This run uses the ASAP7 PDK with modified .lib files. The gates' delay, capacitance and power values were changed, so the results differ from those of the original ASAP7. The other PDK files (.lef, .gds, wire RC) are unchanged.

===== src/rtl/hc595_rx.sv =====
// rtl/hc595_rx.sv - receiver for a 74HC595-style serial display stream with 7-segment digit decode
// Samples sh_cp/st_cp/ds asynchronously, frames 16-bit words and decodes per-digit hex values.

module hc595_rx #(
    parameter int FRAME_BITS   = 16,
    parameter int SYNC_STAGES  = 2,
    parameter int IDLE_TIMEOUT = 1024
) (
    input  logic        clk,
    input  logic        reset,
    input  logic        sh_cp,
    input  logic        st_cp,
    input  logic        ds,
    output logic [15:0] frame_data,
    output logic        frame_valid,
    output logic        frame_err,
    output logic        sel_err,
    output logic [31:0] digit_val,
    output logic [7:0]  digit_ok
);

    localparam logic [1:0] ST_IDLE   = 2'd0;
    localparam logic [1:0] ST_SHIFT  = 2'd1;
    localparam logic [1:0] ST_LATCH  = 2'd2;
    localparam logic [1:0] ST_DECODE = 2'd3;

    localparam int IW = $clog2(IDLE_TIMEOUT);

    logic [SYNC_STAGES-1:0] sh_sync;
    logic [SYNC_STAGES-1:0] st_sync;
    logic [SYNC_STAGES-1:0] ds_sync;
    logic                   sh_prev;
    logic                   st_prev;
    logic                   sh_s;
    logic                   st_s;
    logic                   ds_s;
    logic                   sh_rise;
    logic                   st_rise;

    logic [1:0]    state;
    logic [15:0]   shift_reg;
    logic [15:0]   shift_next;
    logic [4:0]    bit_cnt;
    logic [4:0]    cnt_next;
    logic          frame_good;
    logic [IW-1:0] idle_cnt;
    logic          timeout;

    logic [7:0]    sel_n;
    logic          sel_onehot;
    logic [3:0]    seg_val;
    logic          seg_ok;

    always_ff @(posedge clk) begin
        if (reset) begin
            sh_sync <= '0;
            st_sync <= '0;
            ds_sync <= '0;
            sh_prev <= 1'b0;
            st_prev <= 1'b0;
        end else begin
            sh_sync <= {sh_sync[SYNC_STAGES-2:0], sh_cp};
            st_sync <= {st_sync[SYNC_STAGES-2:0], st_cp};
            ds_sync <= {ds_sync[SYNC_STAGES-2:0], ds};
            sh_prev <= sh_s;
            st_prev <= st_s;
        end
    end

    assign sh_s    = sh_sync[SYNC_STAGES-1];
    assign st_s    = st_sync[SYNC_STAGES-1];
    assign ds_s    = ds_sync[SYNC_STAGES-1];
    assign sh_rise = sh_s & ~sh_prev;
    assign st_rise = st_s & ~st_prev;

    // The latch decision looks at the post-shift word so a coincident last bit is included.
    always_comb begin
        shift_next = shift_reg;
        cnt_next   = bit_cnt;
        if (sh_rise) begin
            shift_next = {shift_reg[14:0], ds_s};
            cnt_next   = (bit_cnt == 5'd31) ? 5'd31 : bit_cnt + 5'd1;
        end
    end

    assign frame_good = (cnt_next == 5'(FRAME_BITS));
    assign timeout    = (state == ST_SHIFT) && !sh_rise && !st_rise &&
                        (idle_cnt == IW'(IDLE_TIMEOUT - 1));

    assign sel_n      = ~frame_data[7:0];
    assign sel_onehot = (sel_n != 8'd0) && ((sel_n & (sel_n - 8'd1)) == 8'd0);

    always_comb begin
        seg_ok  = 1'b1;
        seg_val = 4'h0;
        case (frame_data[14:8])
            7'h40: seg_val = 4'h0;
            7'h79: seg_val = 4'h1;
            7'h24: seg_val = 4'h2;
            7'h30: seg_val = 4'h3;
            7'h19: seg_val = 4'h4;
            7'h12: seg_val = 4'h5;
            7'h02: seg_val = 4'h6;
            7'h78: seg_val = 4'h7;
            7'h00: seg_val = 4'h8;
            7'h10: seg_val = 4'h9;
            7'h08: seg_val = 4'hA;
            7'h03: seg_val = 4'hB;
            7'h46: seg_val = 4'hC;
            7'h21: seg_val = 4'hD;
            7'h06: seg_val = 4'hE;
            7'h0E: seg_val = 4'hF;
            default: begin
                seg_ok  = 1'b0;
                seg_val = 4'h0;
            end
        endcase
    end

    always_ff @(posedge clk) begin
        if (reset) begin
            state       <= ST_IDLE;
            shift_reg   <= 16'h0000;
            bit_cnt     <= 5'd0;
            idle_cnt    <= '0;
            frame_data  <= 16'h0000;
            frame_valid <= 1'b0;
            frame_err   <= 1'b0;
            sel_err     <= 1'b0;
            digit_val   <= 32'h0;
            digit_ok    <= 8'h00;
        end else begin
            frame_valid <= 1'b0;
            frame_err   <= 1'b0;
            sel_err     <= 1'b0;
            shift_reg   <= shift_next;
            bit_cnt     <= cnt_next;
            idle_cnt    <= '0;

            case (state)
                ST_IDLE, ST_SHIFT: begin
                    if (st_rise) begin
                        state <= ST_LATCH;
                        if (frame_good) begin
                            frame_data  <= shift_next;
                            frame_valid <= 1'b1;
                        end else begin
                            frame_err <= 1'b1;
                        end
                    end else if (timeout) begin
                        state     <= ST_IDLE;
                        shift_reg <= 16'h0000;
                        bit_cnt   <= 5'd0;
                    end else if (sh_rise) begin
                        state <= ST_SHIFT;
                    end else if (state == ST_SHIFT) begin
                        idle_cnt <= idle_cnt + IW'(1);
                    end
                end
                ST_LATCH: begin
                    // An edge arriving here already belongs to the next frame.
                    bit_cnt <= {4'd0, sh_rise};
                    if (frame_valid) begin
                        state <= ST_DECODE;
                        if (sel_onehot) begin
                            for (int i = 0; i < 8; i++) begin
                                if (sel_n[i]) begin
                                    digit_val[4*i +: 4] <= seg_val;
                                    digit_ok[i]         <= seg_ok;
                                end
                            end
                        end else begin
                            sel_err <= 1'b1;
                        end
                    end else begin
                        state <= ST_IDLE;
                    end
                end
                default: begin
                    state <= ST_IDLE;
                end
            endcase
        end
    end

endmodule


===== config.mk =====
export PLATFORM = asap7
export DESIGN_NAME = hc595_rx
export DESIGN_NICKNAME = d
export VERILOG_FILES = /design/src/rtl/hc595_rx.sv
export SDC_FILE = /design/constraint.sdc
export NUM_CORES = 1
export LEC_CHECK = 0
export ABC_AREA = 1
export BC_NLDM_LIB_FILES = /design/modified/asap7sc7p5t_AO_RVT_FF_nldm_211120.lib /design/modified/asap7sc7p5t_INVBUF_RVT_FF_nldm_220122.lib /design/modified/asap7sc7p5t_OA_RVT_FF_nldm_211120.lib /design/modified/asap7sc7p5t_SIMPLE_RVT_FF_nldm_211120.lib /design/modified/asap7sc7p5t_SEQ_RVT_FF_nldm_220123.lib
export BUFFER_PORTS_ARGS = -buffer_cell BUFx4_ASAP7_75t_R
export CAP_MARGIN = 10
export CORE_UTILIZATION = 35
export CORNER = BC
export CTS_BUF_LIST = BUFx8_ASAP7_75t_R
export CTS_CLUSTER_DIAMETER = 8
export DETAILED_ROUTE_END_ITERATION = 8
export MAX_ROUTING_LAYER = M5
export PLACE_DENSITY = 0.6
export SLEW_MARGIN = 20
export SYNTH_ARGS = -nofsm -noshare
export SYNTH_HDL_FRONTEND = slang
export SYNTH_SLANG_ARGS = --single-unit

===== constraint.sdc =====
# times in ps, capacitances in fF
create_clock -name clk -period 200 [get_ports clk]
set_input_delay 10 -clock clk [delete_from_list [all_inputs] [get_ports clk]]
set_output_delay 10 -clock clk [all_outputs]
set_load 2 [all_outputs]

===== asap7_excerpts/config.mk =====
# Some lines of asap7/config.mk
# The design's config.mk overrides what is set with ?=.
export DONT_USE_CELLS          = *x1p*_ASAP7* *xp*_ASAP7*
export DONT_USE_CELLS          += SDF* ICG*
export IO_PLACER_H             ?= M4
export IO_PLACER_V             ?= M5
export MIN_ROUTING_LAYER       ?= M2
export MIN_CLK_ROUTING_LAYER   ?= M4
export MAX_ROUTING_LAYER       ?= M7

===== asap7_excerpts/tech.lef =====
# Some lines of asap7/lef/asap7_tech_1x_201209.lef
LAYER M2
  TYPE ROUTING ;
  DIRECTION HORIZONTAL ;
  WIDTH 0.018 ;
  PITCH 0.045 0.036 ;
END M2
LAYER M3
  TYPE ROUTING ;
  DIRECTION VERTICAL ;
  PITCH 0.036 ;
  WIDTH 0.018 ;
END M3
LAYER M4
  TYPE ROUTING ;
  DIRECTION HORIZONTAL ;
  PITCH 0.048 ;
  WIDTH 0.024 ;
END M4
LAYER M5
  TYPE ROUTING ;
  DIRECTION VERTICAL ;
  PITCH 0.048 ;
  WIDTH 0.024 ;
END M5
LAYER M6
  TYPE ROUTING ;
  DIRECTION HORIZONTAL ;
  PITCH 0.064 ;
  WIDTH 0.032 ;
END M6
LAYER M7
  TYPE ROUTING ;
  DIRECTION VERTICAL ;
  PITCH 0.064 ;
  WIDTH 0.032 ;
  TYPE ROUTING ;
  DIRECTION VERTICAL ;
END M7
# Some lines of asap7/lef/asap7sc7p5t_28_R_1x_220121a.lef
SITE asap7sc7p5t
  CLASS CORE ;
  SIZE 0.054 BY 0.270 ;
END asap7sc7p5t

===== asap7_excerpts/setRC.tcl =====
# Some lines of asap7/setRC.tcl
# Resistance in kohm and capacitance in fF, per um of wire. Final timing uses extracted values instead.
set_layer_rc -layer M2 -resistance 4.62311E-02 -capacitance 1.84542E-01
set_layer_rc -layer M3 -resistance 3.63251E-02 -capacitance 1.53955E-01
set_layer_rc -layer M4 -resistance 2.03083E-02 -capacitance 1.89434E-01
set_layer_rc -layer M5 -resistance 1.93005E-02 -capacitance 1.71593E-01
set_layer_rc -layer M6 -resistance 1.18619E-02 -capacitance 1.76146E-01
set_layer_rc -layer M7 -resistance 1.25311E-02 -capacitance 1.47030E-01
set_wire_rc -signal -resistance 3.23151E-02 -capacitance 1.73323E-01
set_wire_rc -clock -resistance 5.13971E-02 -capacitance 1.44549E-01

===== asap7_excerpts/modified/cells.lib =====
/* modified .lib (not the original values) */
/* An excerpt, not the whole library; the values are the modified ones that the flow read. Cells:
   for some kinds of gate, the type with the most instances after synthesis of the first run. It
   also covers part of the worst setup path after synthesis of the first run. Delay tables are given
   for some arcs of that path, cut to the rows and columns near its slews and loads. Of an arc's
   conditions, only those that set its delay on the path are kept. Further tables are examples, with
   their first few index points only. All files have the units and conditions of the first. Other
   cells, attributes and tables are omitted. */
/* /design/modified/asap7sc7p5t_AO_RVT_FF_nldm_211120.lib (modified) */
library (asap7sc7p5t_AO_RVT_FF_nldm_211120) {
  delay_model : table_lookup;
  capacitive_load_unit (1,ff);
  leakage_power_unit : "1pW";
  time_unit : "1ps";
  voltage_unit : "1V";
  nom_voltage : 0.77;
  lu_table_template (delay_template_7x7_x1) {
    variable_1 : input_net_transition;
    variable_2 : total_output_net_capacitance;
  }
  power_lut_template (power_template_7x7_x1) {
    variable_1 : input_transition_time;
    variable_2 : total_output_net_capacitance;
  }
  cell (AOI21x1_ASAP7_75t_R) {
    area : 0.11664;
    leakage_power () {
      value : 74.3292;
    }
    pin (Y) {
      direction : output;
      function : "(!A1 * !B) + (!A2 * !B)";
      max_capacitance : 23.04;
      timing () {
        related_pin : "A1";
        timing_sense : negative_unate;
        timing_type : combinational;
        cell_rise (delay_template_7x7_x1) {
          index_1 ("5, 10, 20");
          index_2 ("0.36, 0.72");
          values ( \
            "5.07292, 5.95371", \
            "5.8721, 6.85127", \
            "6.9655, 8.09298" \
          );
        }
      }
      timing () {
        related_pin : "B";
        timing_sense : negative_unate;
        timing_type : combinational;
        when : "(A1 * !A2)";
        cell_fall (delay_template_7x7_x1) {
          index_1 ("10, 20, 40");
          index_2 ("5.76, 11.52");
          values ( \
            "13.5748, 22.1145", \
            "16.2188, 24.7899", \
            "20.9548, 30.3028" \
          );
        }
      }
      internal_power () {
        related_pin : "B";
        when : "(!A1 * !A2)";
        rise_power (power_template_7x7_x1) {
          index_1 ("5, 10, 20");
          index_2 ("0.36, 0.72");
          values ( \
            "0.253344, 0.257074", \
            "0.249081, 0.25115", \
            "0.252392, 0.253132" \
          );
        }
      }
    }
    pin (A1) {
      direction : input;
      capacitance : 0.905047;
    }
    pin (A2) {
      direction : input;
      capacitance : 0.795532;
    }
    pin (B) {
      direction : input;
      capacitance : 0.906383;
    }
  }
}
/* /design/modified/asap7sc7p5t_INVBUF_RVT_FF_nldm_220122.lib (modified) */
library (asap7sc7p5t_INVBUF_RVT_FF_nldm_211120) {
  lu_table_template (delay_template_7x7_x1) {
    variable_1 : input_net_transition;
    variable_2 : total_output_net_capacitance;
  }
  cell (BUFx2_ASAP7_75t_R) {
    area : 0.0729;
    leakage_power () {
      value : 117.421;
    }
    pin (Y) {
      direction : output;
      function : "A";
      max_capacitance : 92.16;
    }
    pin (A) {
      direction : input;
      capacitance : 0.455863;
    }
  }
  cell (BUFx4f_ASAP7_75t_R) {
    area : 0.11664;
    pin (Y) {
      direction : output;
      function : "A";
      max_capacitance : 184.32;
      timing () {
        related_pin : "A";
        timing_sense : positive_unate;
        timing_type : combinational;
        cell_fall (delay_template_7x7_x1) {
          index_1 ("20, 40, 80");
          index_2 ("5.76, 11.52");
          values ( \
            "28.1916, 33.6007", \
            "34.9269, 40.4977", \
            "44.3197, 50.1515" \
          );
        }
      }
    }
    pin (A) {
      direction : input;
      capacitance : 0.861061;
    }
  }
  cell (INVx1_ASAP7_75t_R) {
    area : 0.04374;
    leakage_power () {
      value : 29.3546;
    }
    pin (Y) {
      direction : output;
      function : "!A";
      max_capacitance : 46.08;
      timing () {
        related_pin : "A";
        timing_sense : negative_unate;
        timing_type : combinational;
        cell_fall (delay_template_7x7_x1) {
          index_1 ("10, 20");
          index_2 ("1.44, 2.88");
          values ( \
            "10.3971, 14.8943", \
            "13.3099, 18.8102" \
          );
        }
      }
    }
    pin (A) {
      direction : input;
      capacitance : 0.69739;
    }
  }
}
/* /design/modified/asap7sc7p5t_OA_RVT_FF_nldm_211120.lib (modified) */
library (asap7sc7p5t_OA_RVT_FF_nldm_211120) {
  lu_table_template (delay_template_7x7_x1) {
    variable_1 : input_net_transition;
    variable_2 : total_output_net_capacitance;
  }
  cell (OAI21x1_ASAP7_75t_R) {
    area : 0.11664;
    leakage_power () {
      value : 62.2707;
    }
    pin (Y) {
      direction : output;
      function : "(!A1 * !A2) + (!B)";
      max_capacitance : 46.08;
      timing () {
        related_pin : "A1";
        timing_sense : negative_unate;
        timing_type : combinational;
        cell_rise (delay_template_7x7_x1) {
          index_1 ("5, 10");
          index_2 ("0.72, 1.44, 2.88");
          values ( \
            "7.92906, 9.92164, 13.7769", \
            "9.4947, 11.456, 15.323" \
          );
        }
      }
    }
    pin (A1) {
      direction : input;
      capacitance : 1.30117;
    }
    pin (A2) {
      direction : input;
      capacitance : 1.13287;
    }
    pin (B) {
      direction : input;
      capacitance : 1.44783;
    }
  }
}
/* /design/modified/asap7sc7p5t_SIMPLE_RVT_FF_nldm_211120.lib (modified) */
library (asap7sc7p5t_SIMPLE_RVT_FF_nldm_250407) {
  lu_table_template (delay_template_7x7) {
    variable_1 : input_net_transition;
    variable_2 : total_output_net_capacitance;
  }
  power_lut_template (power_template_7x7) {
    variable_1 : input_transition_time;
    variable_2 : total_output_net_capacitance;
  }
  cell (AND2x2_ASAP7_75t_R) {
    area : 0.08748;
    cell_leakage_power : 70.3699;
    leakage_power () {
      value : 70.3699;
    }
    pin (Y) {
      direction : output;
      function : "(A * B)";
      max_capacitance : 92.16;
      timing () {
        related_pin : "A";
        timing_sense : positive_unate;
        timing_type : combinational;
        cell_rise (delay_template_7x7) {
          index_1 ("5, 10");
          index_2 ("1.44, 2.88");
          values ( \
            "19.0577, 22.321", \
            "20.3298, 23.5899" \
          );
        }
      }
    }
    pin (A) {
      direction : input;
      capacitance : 0.503319;
    }
    pin (B) {
      direction : input;
      capacitance : 0.51354;
    }
  }
  cell (NAND2x1_ASAP7_75t_R) {
    area : 0.08748;
    cell_leakage_power : 97.1203;
    leakage_power () {
      value : 97.1203;
    }
    pin (Y) {
      direction : output;
      function : "(!A) + (!B)";
      max_capacitance : 46.08;
      internal_power () {
        related_pin : "B";
        rise_power (power_template_7x7) {
          index_1 ("5, 10");
          index_2 ("0.72, 1.44, 2.88");
          values ( \
            "0.181294, 0.198213, 0.213694", \
            "0.165351, 0.18003, 0.197104" \
          );
        }
      }
    }
    pin (A) {
      direction : input;
      capacitance : 1.11135;
    }
    pin (B) {
      direction : input;
      capacitance : 1.11297;
    }
  }
  cell (NAND3x2_ASAP7_75t_R) {
    area : 0.2916;
    pin (Y) {
      direction : output;
      function : "(!A) + (!B) + (!C)";
      max_capacitance : 92.16;
      timing () {
        related_pin : "A";
        timing_sense : negative_unate;
        timing_type : combinational;
        cell_rise (delay_template_7x7) {
          index_1 ("10, 20");
          index_2 ("1.44, 2.88");
          values ( \
            "8.53562, 10.5747", \
            "10.9169, 13.4781" \
          );
        }
      }
    }
    pin (A) {
      direction : input;
      capacitance : 2.97783;
    }
    pin (B) {
      direction : input;
      capacitance : 2.90557;
    }
    pin (C) {
      direction : input;
      capacitance : 2.69582;
    }
  }
  cell (NOR2x1_ASAP7_75t_R) {
    area : 0.08748;
    cell_leakage_power : 56.4237;
    leakage_power () {
      value : 56.4237;
    }
    pin (Y) {
      direction : output;
      function : "(!A * !B)";
      max_capacitance : 46.08;
    }
    pin (A) {
      direction : input;
      capacitance : 0.773502;
    }
    pin (B) {
      direction : input;
      capacitance : 0.783975;
    }
  }
  cell (NOR2x2_ASAP7_75t_R) {
    area : 0.1458;
    pin (Y) {
      direction : output;
      function : "(!A * !B)";
      max_capacitance : 92.16;
      timing () {
        related_pin : "B";
        timing_sense : negative_unate;
        timing_type : combinational;
        cell_fall (delay_template_7x7) {
          index_1 ("10, 20, 40");
          index_2 ("2.88, 5.76");
          values ( \
            "9.18673, 12.7118", \
            "11.553, 15.7468", \
            "14.6501, 20.1329" \
          );
        }
      }
    }
    pin (A) {
      direction : input;
      capacitance : 1.4969;
    }
    pin (B) {
      direction : input;
      capacitance : 1.58087;
    }
  }
  cell (OR2x2_ASAP7_75t_R) {
    area : 0.08748;
    cell_leakage_power : 123.887;
    leakage_power () {
      value : 123.887;
    }
    pin (Y) {
      direction : output;
      function : "(A) + (B)";
      max_capacitance : 92.16;
      timing () {
        related_pin : "A";
        timing_sense : positive_unate;
        timing_type : combinational;
        cell_rise (delay_template_7x7) {
          index_1 ("5, 10, 20");
          index_2 ("1.44, 2.88");
          values ( \
            "17.9975, 20.9651", \
            "19.9639, 22.9239", \
            "23.6702, 26.6301" \
          );
        }
      }
    }
    pin (A) {
      direction : input;
      capacitance : 0.539672;
    }
    pin (B) {
      direction : input;
      capacitance : 0.537719;
    }
  }
  cell (XOR2x2_ASAP7_75t_R) {
    area : 0.16038;
    cell_leakage_power : 126.176;
    leakage_power () {
      value : 126.176;
    }
    pin (Y) {
      direction : output;
      function : "(A * !B) + (!A * B)";
      max_capacitance : 92.16;
      timing () {
        related_pin : "A";
        timing_sense : non_unate;
        timing_type : combinational;
        cell_rise (delay_template_7x7) {
          index_1 ("5, 10");
          index_2 ("1.44, 2.88");
          values ( \
            "33.094, 36.7978", \
            "35.1961, 38.9058" \
          );
        }
      }
    }
    pin (A) {
      direction : input;
      capacitance : 0.91616;
    }
    pin (B) {
      direction : input;
      capacitance : 0.995201;
    }
  }
}
/* /design/modified/asap7sc7p5t_SEQ_RVT_FF_nldm_220123.lib (modified) */
library (asap7sc7p5t_SEQ_RVT_FF_nldm_220123) {
  lu_table_template (delay_template_7x7) {
    variable_1 : input_net_transition;
    variable_2 : total_output_net_capacitance;
  }
  power_lut_template (passive_power_template_7x1) {
    variable_1 : input_transition_time;
  }
  cell (DFFHQNx1_ASAP7_75t_R) {
    area : 0.2916;
    leakage_power () {
      value : 117.544;
    }
    pin (QN) {
      direction : output;
      function : "IQN";
      max_capacitance : 46.08;
      timing () {
        related_pin : "CLK";
        timing_sense : non_unate;
        timing_type : rising_edge;
        cell_fall (delay_template_7x7) {
          index_1 ("5, 10");
          index_2 ("1.44, 2.88, 5.76");
          values ( \
            "39.3679, 45.7221, 55.4681", \
            "41.0488, 47.4045, 57.1494" \
          );
        }
      }
    }
    pin (CLK) {
      direction : input;
      capacitance : 0.381067;
      internal_power () {
        when : "(!D * !QN)";
        fall_power (passive_power_template_7x1) {
          index_1 ("5, 10, 20");
          values ( \
            "0.751836, 0.745767, 0.740366" \
          );
        }
      }
    }
    pin (D) {
      direction : input;
      capacitance : 0.453585;
    }
    ff (IQN,IQNN) {
      clocked_on : "CLK";
      next_state : "!D";
    }
  }
}

# results with the modified .lib
# ---- The excerpt's cells in the synthesized netlist of the first run
# cell count total_area_um2
set synth_cell_usage {}
lappend synth_cell_usage {DFFHQNx1 100 29.160}
lappend synth_cell_usage {INVx1 93 4.068}
lappend synth_cell_usage {AOI21x1 87 10.148}
lappend synth_cell_usage {NAND2x1 66 5.774}
lappend synth_cell_usage {NOR2x1 61 5.336}
lappend synth_cell_usage {AND2x2 25 2.187}
lappend synth_cell_usage {BUFx2 14 1.021}
lappend synth_cell_usage {NOR2x2 8 1.166}
lappend synth_cell_usage {BUFx4f 5 0.583}
lappend synth_cell_usage {OAI21x1 4 0.467}
lappend synth_cell_usage {NAND3x2 1 0.292}
lappend synth_cell_usage {XOR2x2 1 0.160}
lappend synth_cell_usage {OR2x2 1 0.087}
lappend synth_cell_usage {{types not in the excerpt (15)} 160 21.899}
lappend synth_cell_usage {total 626 82.348}

# ---- Slew, load and delay along the worst setup path after synthesis of the first run
# OpenSTA, ideal clock, no wires.
dict set report synth_launch {
  path_type {reg-to-reg}
  launch_clk_at_ps 0.0
}
# cell pins edge_in_out input_slew_ps fanout output_load_fF cell_delay_ps out_arrival_ps
set synth_arcs {}
lappend synth_arcs {DFFHQNx1 {CLK -> QN} {rise -> fall} 0.0 3 2.89 44.1 44.1}
lappend synth_arcs {INVx2 {A -> Y} {fall -> rise} 27.3 2 2.60 15.7 59.7}
lappend synth_arcs {NOR2x2 {B -> Y} {rise -> fall} 18.8 4 5.11 14.4 74.2}
lappend synth_arcs {BUFx12f {A -> Y} {fall -> fall} 22.6 10 9.74 26.7 100.9}
lappend synth_arcs {NAND3x2 {A -> Y} {fall -> rise} 12.7 2 1.83 9.8 110.6}
lappend synth_arcs {INVx1 {A -> Y} {rise -> fall} 19.2 2 1.91 14.8 125.5}
lappend synth_arcs {AOI21x1 {A2 -> Y} {fall -> rise} 18.2 1 0.91 9.2 134.7}
lappend synth_arcs {AOI21x1 {B -> Y} {rise -> fall} 11.2 7 5.92 14.1 148.8}
lappend synth_arcs {BUFx4f {A -> Y} {fall -> fall} 29.9 10 8.44 34.1 182.9}
lappend synth_arcs {AO31x2 {A2 -> Y} {fall -> fall} 20.6 1 0.91 14.1 197.0}
lappend synth_arcs {AOI21x1 {A1 -> Y} {fall -> rise} 5.2 1 0.45 5.3 202.3}
dict set report synth_path_end {
  arrival_ps 202.3
  t_required_ps 183.9
  setup_slack_ps -18.4
}

# results with the modified .lib
==> flow_metrics.env, run 1 <==
export IMPL_outcome="complete, but fails checks"
export IMPL_violations="negative setup slack"
export IMPL_drt_wl_total_um=1498
export IMPL_clkSlewWorstSetupHoldPaths_ps=19
export IMPL_crit_path_max_fanout=9
export IMPL_final_common_cell="DFFHQNx1"
export IMPL_worstHoldPathType="in -> reg"
export IMPL_crit_arrival_ps=256
export IMPL_drc=0
export IMPL_synth_cells=626
export IMPL_finalSetupViolCount=42
export IMPL_hold_viol=0
export IMPL_routedWlPerCell_um=1.676
export IMPL_utilization_pct=44.62
export IMPL_vias=5380
export IMPL_p_leak_nw=79.94
export IMPL_largest_register_ffs=32
export IMPL_hpwl_um=1147
export IMPL_nNetsFinal=782
export IMPL_ir_drop_mv=3.867
export IMPL_area_growth_pct=25.21
export IMPL_n_fill_cell=1125
export IMPL_synth_sequential_area_ratio_pct=35.41
export IMPL_layout_area_seq_um2=29.25
export IMPL_ys_types=28
export IMPL_critPathRequiredTime_ps=246
export IMPL_coreArea_um2=231.1
export IMPL_fp_dieArea_um2=300.6
export IMPL_die_h_um=17.34
export IMPL_grt_max_degree=57
export IMPL_grt_pass1_vias=5219
export IMPL_drive_gt1_share_pct=36.19
export IMPL_worst_slew_pin_slew_ps=112.1
export IMPL_multi_input_area_um2=44.96
export IMPL_grt_overflow=0
export IMPL_htree_levels=3
export IMPL_yosysTopAreaCell="DFFHQNx1"
export IMPL_cts_buffer_depth=2
export IMPL_timing_final_ws_setup_ps=-9.809
export IMPL_use_m4_pct=1.531
export IMPL_grt_setup_unrepaired="true"
export IMPL_drv_slew=0
export IMPL_slowest_stage="DFFHQNx1"
export IMPL_io_buffers=63
export IMPL_antenna_left=0
export IMPL_grt_most_used_layer="M2"
export IMPL_worstSkewPairLatency_ps=59
export IMPL_die_w_um=17.34
export IMPL_placed_area_um2=96.56
export IMPL_n_antenna_cell=0
export IMPL_grt_usage_pct=7.995
export IMPL_avgViaCountPerCell=6.018
export IMPL_mostFrequentLayoutCells="DFFHQNx1 (94), AOI21x1 (88), INVx1 (87)"
export IMPL_cts_num_sinks=100
export IMPL_worst_setup_path_end_kind="flop"
export IMPL_tns_ps=-260.5
export IMPL_synth_area_leaders="DFFHQNx1 (35%), AOI21x1 (12%), NAND2x1 (7.0%)"
export IMPL_cts_tree="built"
export IMPL_synthesis_nets=631
export IMPL_drt_iter0_markers=92
export IMPL_syn_area_um2=82.35
export IMPL_ys_seq_elements=100
export IMPL_max_cap_viol_count=0
export IMPL_final_setup_skew_ps=3.418
export IMPL_dr_pass1_iters=2
export IMPL_root_buffer="BUFx8"
export IMPL_crit_path_start_kind="flop"
export IMPL_path_class="reg -> reg"
export IMPL_synth_ff_type="DFFHQNx1"
export IMPL_io_pins=64
export IMPL_cts_buffers=9
export IMPL_final_min_clock_period_ps=209.8
export IMPL_yosys_warnings=1
export IMPL_grt_pass1_wl_um=2470
export IMPL_power_density_nw_per_um2=12710
export IMPL_grt_use_m3_pct=12.58
export IMPL_use_m2_pct=14.20
export IMPL_synth_top_cell_area_share_pct=35.41
export IMPL_async_flop_share_pct=0
export IMPL_pre_cts_ws_ps=-7.289
export IMPL_avgSynthCellArea_um2=0.1315
export IMPL_postLayoutCellArea_um2=103.1
export IMPL_critPathMaxStageDelay_ps=53
export IMPL_relSlewSlack_pct=64.96
export IMPL_initial_core_util_pct=35.64
export IMPL_path_cells="BUFx3, NAND2x1, NAND2x1, AO21x1, NOR2x2, NAND2x2, NOR2x2, BUFx6f, AO21x1, AOI21x1"
export IMPL_layout_worst_path_cycle_share_pct=104.9
export IMPL_placementRows=56
export IMPL_fmax_mhz=4766
export IMPL_gp_congestion=0.6807
-- metal layers --
layer  up-vias  part of all wire, %  routed length (um)
M7           -                    0                   0
M1        2297                    -                   -
M4          38                  5.1                  76
M2        2901                   43                 640
M6           0                    0                   0
M5           0                  2.1                  31
M3         144                   50                 749
-- cell usage after synthesis (8+ instances only) --
master / n
AND2x2: 25
AO21x1: 40
AO31x2: 17
AOI211x1: 11
AOI21x1: 87
BUFx2: 14
BUFx3: 10
DFFHQNx1: 100
INVx1: 93
INVx2: 9
NAND2x1: 66
NAND3x1: 20
NOR2x1: 61
NOR2x2: 8
NOR3x1: 24
-- power by group --
part           switching [W]  internal (W)
Combinational      0.0000533     0.0000327
Sequential        0.00000639      0.000785
Clock               0.000249      0.000185
-- cell families after synthesis --
group | share of synthesized area, %
xor+xnor | 0.1948
compound gates | 26.04
simple gates | 27.80
buf+inv | 10.55
flops | 35.41
-- worst max-delay path: cells and delay by family (launching register included) --
kind | cells | cell delay, ps
buf+inv | 2 | 55
flops | 1 | 53
simple gates | 5 | 52
compound gates | 3 | 35
-- through the flow --
stage | power, W | hold slack [ps] | instances
floorplan | 0.0008876 | 14.35 | 626
global placement | 0.0009021 | 33.98 | 846
detailed placement | 0.0009028 | 34.17 | 846
CTS | 0.001317 | 8.867 | 877
global route | 0.001345 | 8.693 | 894
finish | 0.001311 | 11.09 | 894
-- repair_timing --
action / in CTS / in global routing
endpoints found under the setup margin: 58 / 95
setup buffers: 5 / 18
resized for setup: 11 / 30
pin swaps: 16 / 8
gates cloned: 1 / 0
endpoints found under the hold margin: 12 / 0
hold buffers: 9 / 0
-- area by class of cell --
type                       instances  area share (%)
tap                              112           3.167
timing repair buffer             177           17.89
sequential                       100           28.37
clock buffer                       9           1.527
inverter                         103           4.638
multi-input combinational        386           43.61
clock inverter                     7          0.8060
-- worst paths after layout --
path	depth (start not counted)	end	slack (ps)	startpoint
max	10	digit_val[15]$_SDFFE_PP0P_	-10	frame_data[3]$_SDFFE_PP0P_
min	4	st_sync[0]$_SDFF_PP0_	11	st_cp
max reg2reg	10	digit_val[15]$_SDFFE_PP0P_	-10	frame_data[3]$_SDFFE_PP0P_
min reg2reg	1	st_sync[1]$_SDFF_PP0_	34	st_sync[0]$_SDFF_PP0_
Power figures use the tool's default switching activity.
==> inputs of run 2 (changes only) <==
--- a/config.mk
+++ b/config.mk
@@ -9,13 +9,13 @@
 export BC_NLDM_LIB_FILES = /design/modified/asap7sc7p5t_AO_RVT_FF_nldm_211120.lib /design/modified/asap7sc7p5t_INVBUF_RVT_FF_nldm_220122.lib /design/modified/asap7sc7p5t_OA_RVT_FF_nldm_211120.lib /design/modified/asap7sc7p5t_SIMPLE_RVT_FF_nldm_211120.lib /design/modified/asap7sc7p5t_SEQ_RVT_FF_nldm_220123.lib
 export BUFFER_PORTS_ARGS = -buffer_cell BUFx4_ASAP7_75t_R
 export CAP_MARGIN = 10
-export CORE_UTILIZATION = 35
+export CORE_UTILIZATION = 55
 export CORNER = BC
 export CTS_BUF_LIST = BUFx8_ASAP7_75t_R
 export CTS_CLUSTER_DIAMETER = 8
 export DETAILED_ROUTE_END_ITERATION = 8
 export MAX_ROUTING_LAYER = M5
-export PLACE_DENSITY = 0.6
+export PLACE_DENSITY = 0.84
 export SLEW_MARGIN = 20
 export SYNTH_ARGS = -nofsm -noshare
 export SYNTH_HDL_FRONTEND = slang
# results with the modified .lib
==> flow_metrics.env, run 2 (synthesized netlist as in run 1, its figures left out) <==
export IMPL_outcome="complete, but fails checks"
export IMPL_violations="negative setup slack"
export IMPL_drv_slew=0
export IMPL_drt_wl_total_um=1468
export IMPL_crit_path_start_kind="flop"
export IMPL_worstHoldPathType="in -> reg"
export IMPL_final_setup_skew_ps=3.079
export IMPL_clkSlewWorstSetupHoldPaths_ps=17
export IMPL_internal_power_w=0.001009
export IMPL_grt_overflow=0
export IMPL_grt_max_degree=59
export IMPL_hpwl_um=1102
export IMPL_grt_pass1_vias=5344
export IMPL_worstSkewPairLatency_ps=59
export IMPL_min_from="reset"
export IMPL_p_comb_share_pct=6.6
export IMPL_crit_path_max_fanout=7
export IMPL_holdPathStages=5
export IMPL_initial_core_util_pct=55.54
export IMPL_crit_arrival_ps=252
export IMPL_dr_pass1_iters=3
export IMPL_power_density_nw_per_um2=12460
export IMPL_coreArea_um2=148.3
export IMPL_hold_viol=0
export IMPL_n_fill_cell=627
export IMPL_p_sw_w=0.0002740
export IMPL_mostFrequentLayoutCells="DFFHQNx1 (97), AOI21x1 (87), INVx1 (83)"
export IMPL_layout_worst_path_cycle_share_pct=103.9
export IMPL_n_antenna_cell=0
export IMPL_grt_setup_unrepaired="true"
export IMPL_reg2reg_from="bit_cnt[0]$_SDFF_PP0_"
export IMPL_finalSetupViolCount=48
export IMPL_root_buffer="BUFx8"
export IMPL_path_class="reg -> reg"
export IMPL_relSlewSlack_pct=58.59
export IMPL_drive_gt1_share_pct=37.24
export IMPL_area_growth_pct=25.00
export IMPL_cts_buffer_depth=2
export IMPL_p_clk_share_pct=31.5
export IMPL_grt_usage_pct=11.79
export IMPL_fin_cells=866
export IMPL_postLayoutCellArea_um2=102.9
export IMPL_worstReg2RegEnd="frame_data[13]$_SDFFE_PP0P_"
export IMPL_placementRows=45
export IMPL_p_leak_nw=79.77
export IMPL_nNetsFinal=776
export IMPL_ff2ff_path_depth=9
export IMPL_die_h_um=14.24
export IMPL_rrSetupSlack_ps=-8
export IMPL_io_buffers=63
export IMPL_cts_buffers=9
export IMPL_total_power_w=0.001283
export IMPL_gp_congestion=0.5943
export IMPL_final_common_cell="DFFHQNx1"
export IMPL_die_w_um=14.24
export IMPL_multi_input_area_um2=46.23
export IMPL_worst_slew_pin_slew_ps=132.5
export IMPL_hold_path_end="state[0]$_SDFFE_PP0P_"
export IMPL_cts_tree="built"
export IMPL_worst_setup_path_end_kind="flop"
export IMPL_dp_cells=814
export IMPL_fp_dieArea_um2=202.7
export IMPL_max_cap_viol_count=0
export IMPL_drt_iter0_markers=81
export IMPL_vias=5493
export IMPL_power_frac_seq_pct=61.8
export IMPL_io_pins=64
export IMPL_critPathRequiredTime_ps=245
export IMPL_fmax_mhz=4810
export IMPL_ir_drop_mv=5.235
export IMPL_drc=0
export IMPL_placed_area_um2=94.52
export IMPL_timing_final_ws_setup_ps=-7.882
export IMPL_final_min_clock_period_ps=207.9
export IMPL_layout_area_seq_um2=29.20
export IMPL_antenna_left=0
export IMPL_largest_register_ffs=32
export IMPL_avgViaCountPerCell=6.343
export IMPL_routedWlPerCell_um=1.695
export IMPL_cts_num_sinks=100
export IMPL_grt_pass1_wl_um=2399
export IMPL_swShare_pct=21.37
export IMPL_htree_levels=3
run 2: cell types whose count changed in the layout (fill, tap and decap cells not counted), moves of 3 or more:
cell      change
INVx2         +9
BUFx6f        -8
NOR3x1        -8
NOR3x2        +8
INVx1         -4
DFFHQNx1      +3
DFFHQNx2      -3
NAND3x1       -3
NAND3x2       +3
run 2: layer usage:
metal  GRT usage [%]  vias to the layer above  wire length (um)
M1                 -                     2273                 -
M4             3.375                       28               127
M3             19.79                      246               795
M6                 -                        0                 0
M2             18.88                     2946               517
M5             1.749                        0                28
M7                 -                        -                 0
run 2: what timing repair did:
| action | CTS | global route |
|---|---|---|
| setup buffers | 10 | 17 |
| pin swaps | 5 | 15 |
| resized for setup | 23 | 32 |
| endpoints found under the setup margin | 84 | 94 |
| hold buffers | 8 | 0 |
| endpoints found under the hold margin | 10 | 0 |
| gates cloned | 1 | 0 |
run 2: critical path: stages, from the launching register on:
cell,delay (ps)
DFFHQNx1,47
NOR2x2,23
BUFx6f,27
AO31x2,15
NAND2x2,10
NAND2x2,9
NOR2x2,14
BUFx12f,26
NAND3x1,8
AOI21x1,8
run 2: how the worst max path moves through the flow:
| stage | from | end | slack, ps | cells after the start |
|---|---|---|---|---|
| after floorplan | sh_prev$_SDFF_PP0_ | frame_data[0]$_SDFFE_PP0P_ | -18 | 10 |
| after global placement | frame_data[9]$_SDFFE_PP0P_ | digit_ok[0]$_SDFFE_PP0P_ | -7 | 8 |
| after detailed placement | frame_data[9]$_SDFFE_PP0P_ | digit_ok[0]$_SDFFE_PP0P_ | -10 | 8 |
| after CTS | frame_data[0]$_SDFFE_PP0P_ | frame_data[0] | -4 | 3 |
| after global routing | bit_cnt[0]$_SDFF_PP0_ | frame_data[12]$_SDFFE_PP0P_ | -13 | 9 |
| final | bit_cnt[0]$_SDFF_PP0_ | frame_data[13]$_SDFFE_PP0P_ | -8 | 9 |
run 2: per-stage QoR:
step                hold slack [ps]  setup TNS (ps)  utilization (%)  setup slack, ps
floorplan                     14.35          -503.4                -           -18.22
global placement              33.74          -199.7            63.75           -6.697
detailed placement            34.46          -483.7            63.75           -9.845
CTS                           1.295          -37.13            66.99           -3.693
global route                  2.138          -520.5            69.42           -12.79
finish                        3.921          -208.5            69.42           -7.882
run 2: cell type report:
type                    count  share of cell area (%)
multi-input cells         385                   44.91
clock buffers              10                   1.700
clock inverters             6                  0.3683
flip-flops and latches    100                   28.37
inverters                 103                   4.688
well taps                  90                   2.550
repair buffers            172                   17.41
run 2: power groups by stage:
stage	logic, W	registers (W)	clock network [W]
floorplan	0.0000659	0.000822	0
global placement	0.0000760	0.000822	0
global route	0.0000898	0.000793	0.000427
detailed placement	0.0000771	0.000822	0
CTS	0.0000816	0.000793	0.000406
finish	0.0000851	0.000793	0.000404
==> inputs of run 3 (changes only) <==
==> constraint.sdc (replaced) <==
# times in ps, capacitances in fF
create_clock -name clk -period 200 [get_ports clk]
set_input_delay 40 -clock clk [delete_from_list [all_inputs] [get_ports clk]]
set_output_delay 40 -clock clk [all_outputs]
set_load 2 [all_outputs]
# results with the modified .lib
==> flow_metrics.env, run 3 (synthesized netlist as in run 1, its figures left out) <==
export IMPL_die_h_um=14.24
export IMPL_grt_use_m3_pct=21.20
export IMPL_m3_length_um=870
export IMPL_crit_arrival_ps=269
export IMPL_violations="negative setup slack"
export IMPL_total_power_w=0.001301
export IMPL_use_m2_pct=20.59
export IMPL_tns_ps=-755.0
export IMPL_final_setup_skew_ps=4.321
export IMPL_grt_pass1_wl_um=2522
export IMPL_drt_iter0_markers=77
export IMPL_gp_congestion=0.5832
export IMPL_dr_pass1_iters=4
export IMPL_path_class="reg -> reg"
export IMPL_hold_viol=0
export IMPL_grt_usage_pct=12.56
export IMPL_dr_wl_m4_um=132
export IMPL_root_buffer="BUFx8"
export IMPL_routedWlPerCell_um=1.808
export IMPL_worst_setup_path_end_kind="flop"
export IMPL_p_leak_nw=86.36
export IMPL_vias=5656
export IMPL_drc=0
export IMPL_antenna_left=0
export IMPL_finalSetupViolCount=53
export IMPL_cts_buffer_depth=2
export IMPL_avgViaCountPerCell=6.362
export IMPL_power_density_nw_per_um2=12280
export IMPL_ir_drop_mv=5.852
export IMPL_cts_buffers=9
export IMPL_worstSkewPairLatency_ps=60
export IMPL_grt_setup_unrepaired="true"
export IMPL_io_pins=64
export IMPL_drt_wl_total_um=1607
export IMPL_crit_path_max_fanout=8
export IMPL_grt_overflow=0
export IMPL_worst_slew_pin_slew_ps=76.80
export IMPL_htree_levels=3
export IMPL_die_w_um=14.24
export IMPL_area_growth_pct=28.66
export IMPL_nNetsFinal=799
export IMPL_cts_tree="built"
export IMPL_drv_slew=0
export IMPL_n_fill_cell=614
export IMPL_grt_max_degree=24
export IMPL_fmax_mhz=4503
export IMPL_coreArea_um2=148.3
export IMPL_worstHoldPathType="in -> reg"
export IMPL_cts_num_sinks=100
export IMPL_fp_dieArea_um2=202.7
export IMPL_placementRows=45
export IMPL_mostFrequentLayoutCells="BUFx3 (97), DFFHQNx1 (95), AOI21x1 (87)"
export IMPL_relSlewSlack_pct=76.00
export IMPL_max_cap_viol_count=0
export IMPL_drive_gt1_share_pct=39.92
export IMPL_use_m4_pct=2.097
export IMPL_grt_most_used_layer="M3"
export IMPL_initial_core_util_pct=55.54
export IMPL_hpwl_um=1099
export IMPL_drt_m2_wl_um=567
export IMPL_utilization_pct=71.46
export IMPL_outcome="complete, but fails checks"
export IMPL_final_min_clock_period_ps=222.1
export IMPL_critPathRequiredTime_ps=247
export IMPL_layout_area_seq_um2=29.23
export IMPL_grt_pass1_vias=5466
export IMPL_final_common_cell="BUFx3"
export IMPL_largest_register_ffs=32
export IMPL_clkSlewWorstSetupHoldPaths_ps=19
export IMPL_n_antenna_cell=0
export IMPL_multi_input_area_um2=46.04
export IMPL_layout_worst_path_cycle_share_pct=111.0
export IMPL_timing_final_ws_setup_ps=-22.07
export IMPL_crit_path_start_kind="flop"
export IMPL_io_buffers=63
==> run 3: critical path, cell delays in order (launching register included) <==
cell	delay, ps
DFFHQNx1	47
BUFx6f	24
NOR2x2	13
NAND2x2	12
INVx3	10
AOI21x1	10
NOR2x2	10
NAND2x2	13
NOR2x2	17
BUFx6f	29
AO21x1	14
AOI21x1	7
==> run 3: timing repair <==
action	4_1_cts	5_1_grt
setup buffers	29	21
endpoints found under the setup margin	91	101
hold buffers	1	0
gates cloned	1	3
pin swaps	2	27
hold endpoints to repair	3	0
gates resized for setup	67	45
==> run 3: final cells by class <==
cell class | count | area share (%)
Clock inverter | 6 | 0.4403
Multi-Input combinational cell | 385 | 43.46
Inverter | 103 | 4.844
Clock buffer | 10 | 1.651
Sequential cell | 100 | 27.59
Timing Repair Buffer | 195 | 19.54
Tap cell | 90 | 2.477
==> run 3: final timing paths <==
check,slack (ps),cells past startpoint,start,end
max,-22,11,frame_data[0]$_SDFFE_PP0P_,digit_val[27]$_SDFFE_PP0P_
min reg2reg,34,1,st_sync[0]$_SDFF_PP0_,st_sync[1]$_SDFF_PP0_
min,7,2,sh_cp,sh_sync[0]$_SDFF_PP0_
max reg2reg,-22,11,frame_data[0]$_SDFFE_PP0P_,digit_val[27]$_SDFFE_PP0P_
==> run 3: stage by stage <==
stage / hold slack, ps / setup WS (ps) / cells / area (um^2)
after floorplan: 33.52 / -18.22 / 626 / 82.55
after global placement: 34.14 / -4.569 / 822 / 95.40
after detailed placement: 33.82 / -8.360 / 822 / 95.40
after CTS: 5.000 / -13.77 / 868 / 103.0
after global routing: 3.126 / -28.07 / 889 / 106.0
final: 6.560 / -22.07 / 889 / 106.0
==> run 3: report_power, final <==
| part | internal (W) | leakage, nW | switching (W) | total, W |
|---|---|---|---|---|
| Clock | 0.000197 | 2.35 | 0.000228 | 0.000424 |
| Sequential | 0.000786 | 13.0 | 0.00000660 | 0.000793 |
| Combinational | 0.0000309 | 71.0 | 0.0000536 | 0.0000846 |
==> run 3: routing by layer <==
| metal | vias up | part of all wire, % |
|---|---|---|
| M7 | - | 0 |
| M6 | 0 | 0 |
| M5 | 0 | 2.2 |
| M4 | 33 | 8.2 |
| M3 | 272 | 54 |
| M2 | 3029 | 35 |
| M1 | 2322 | - |
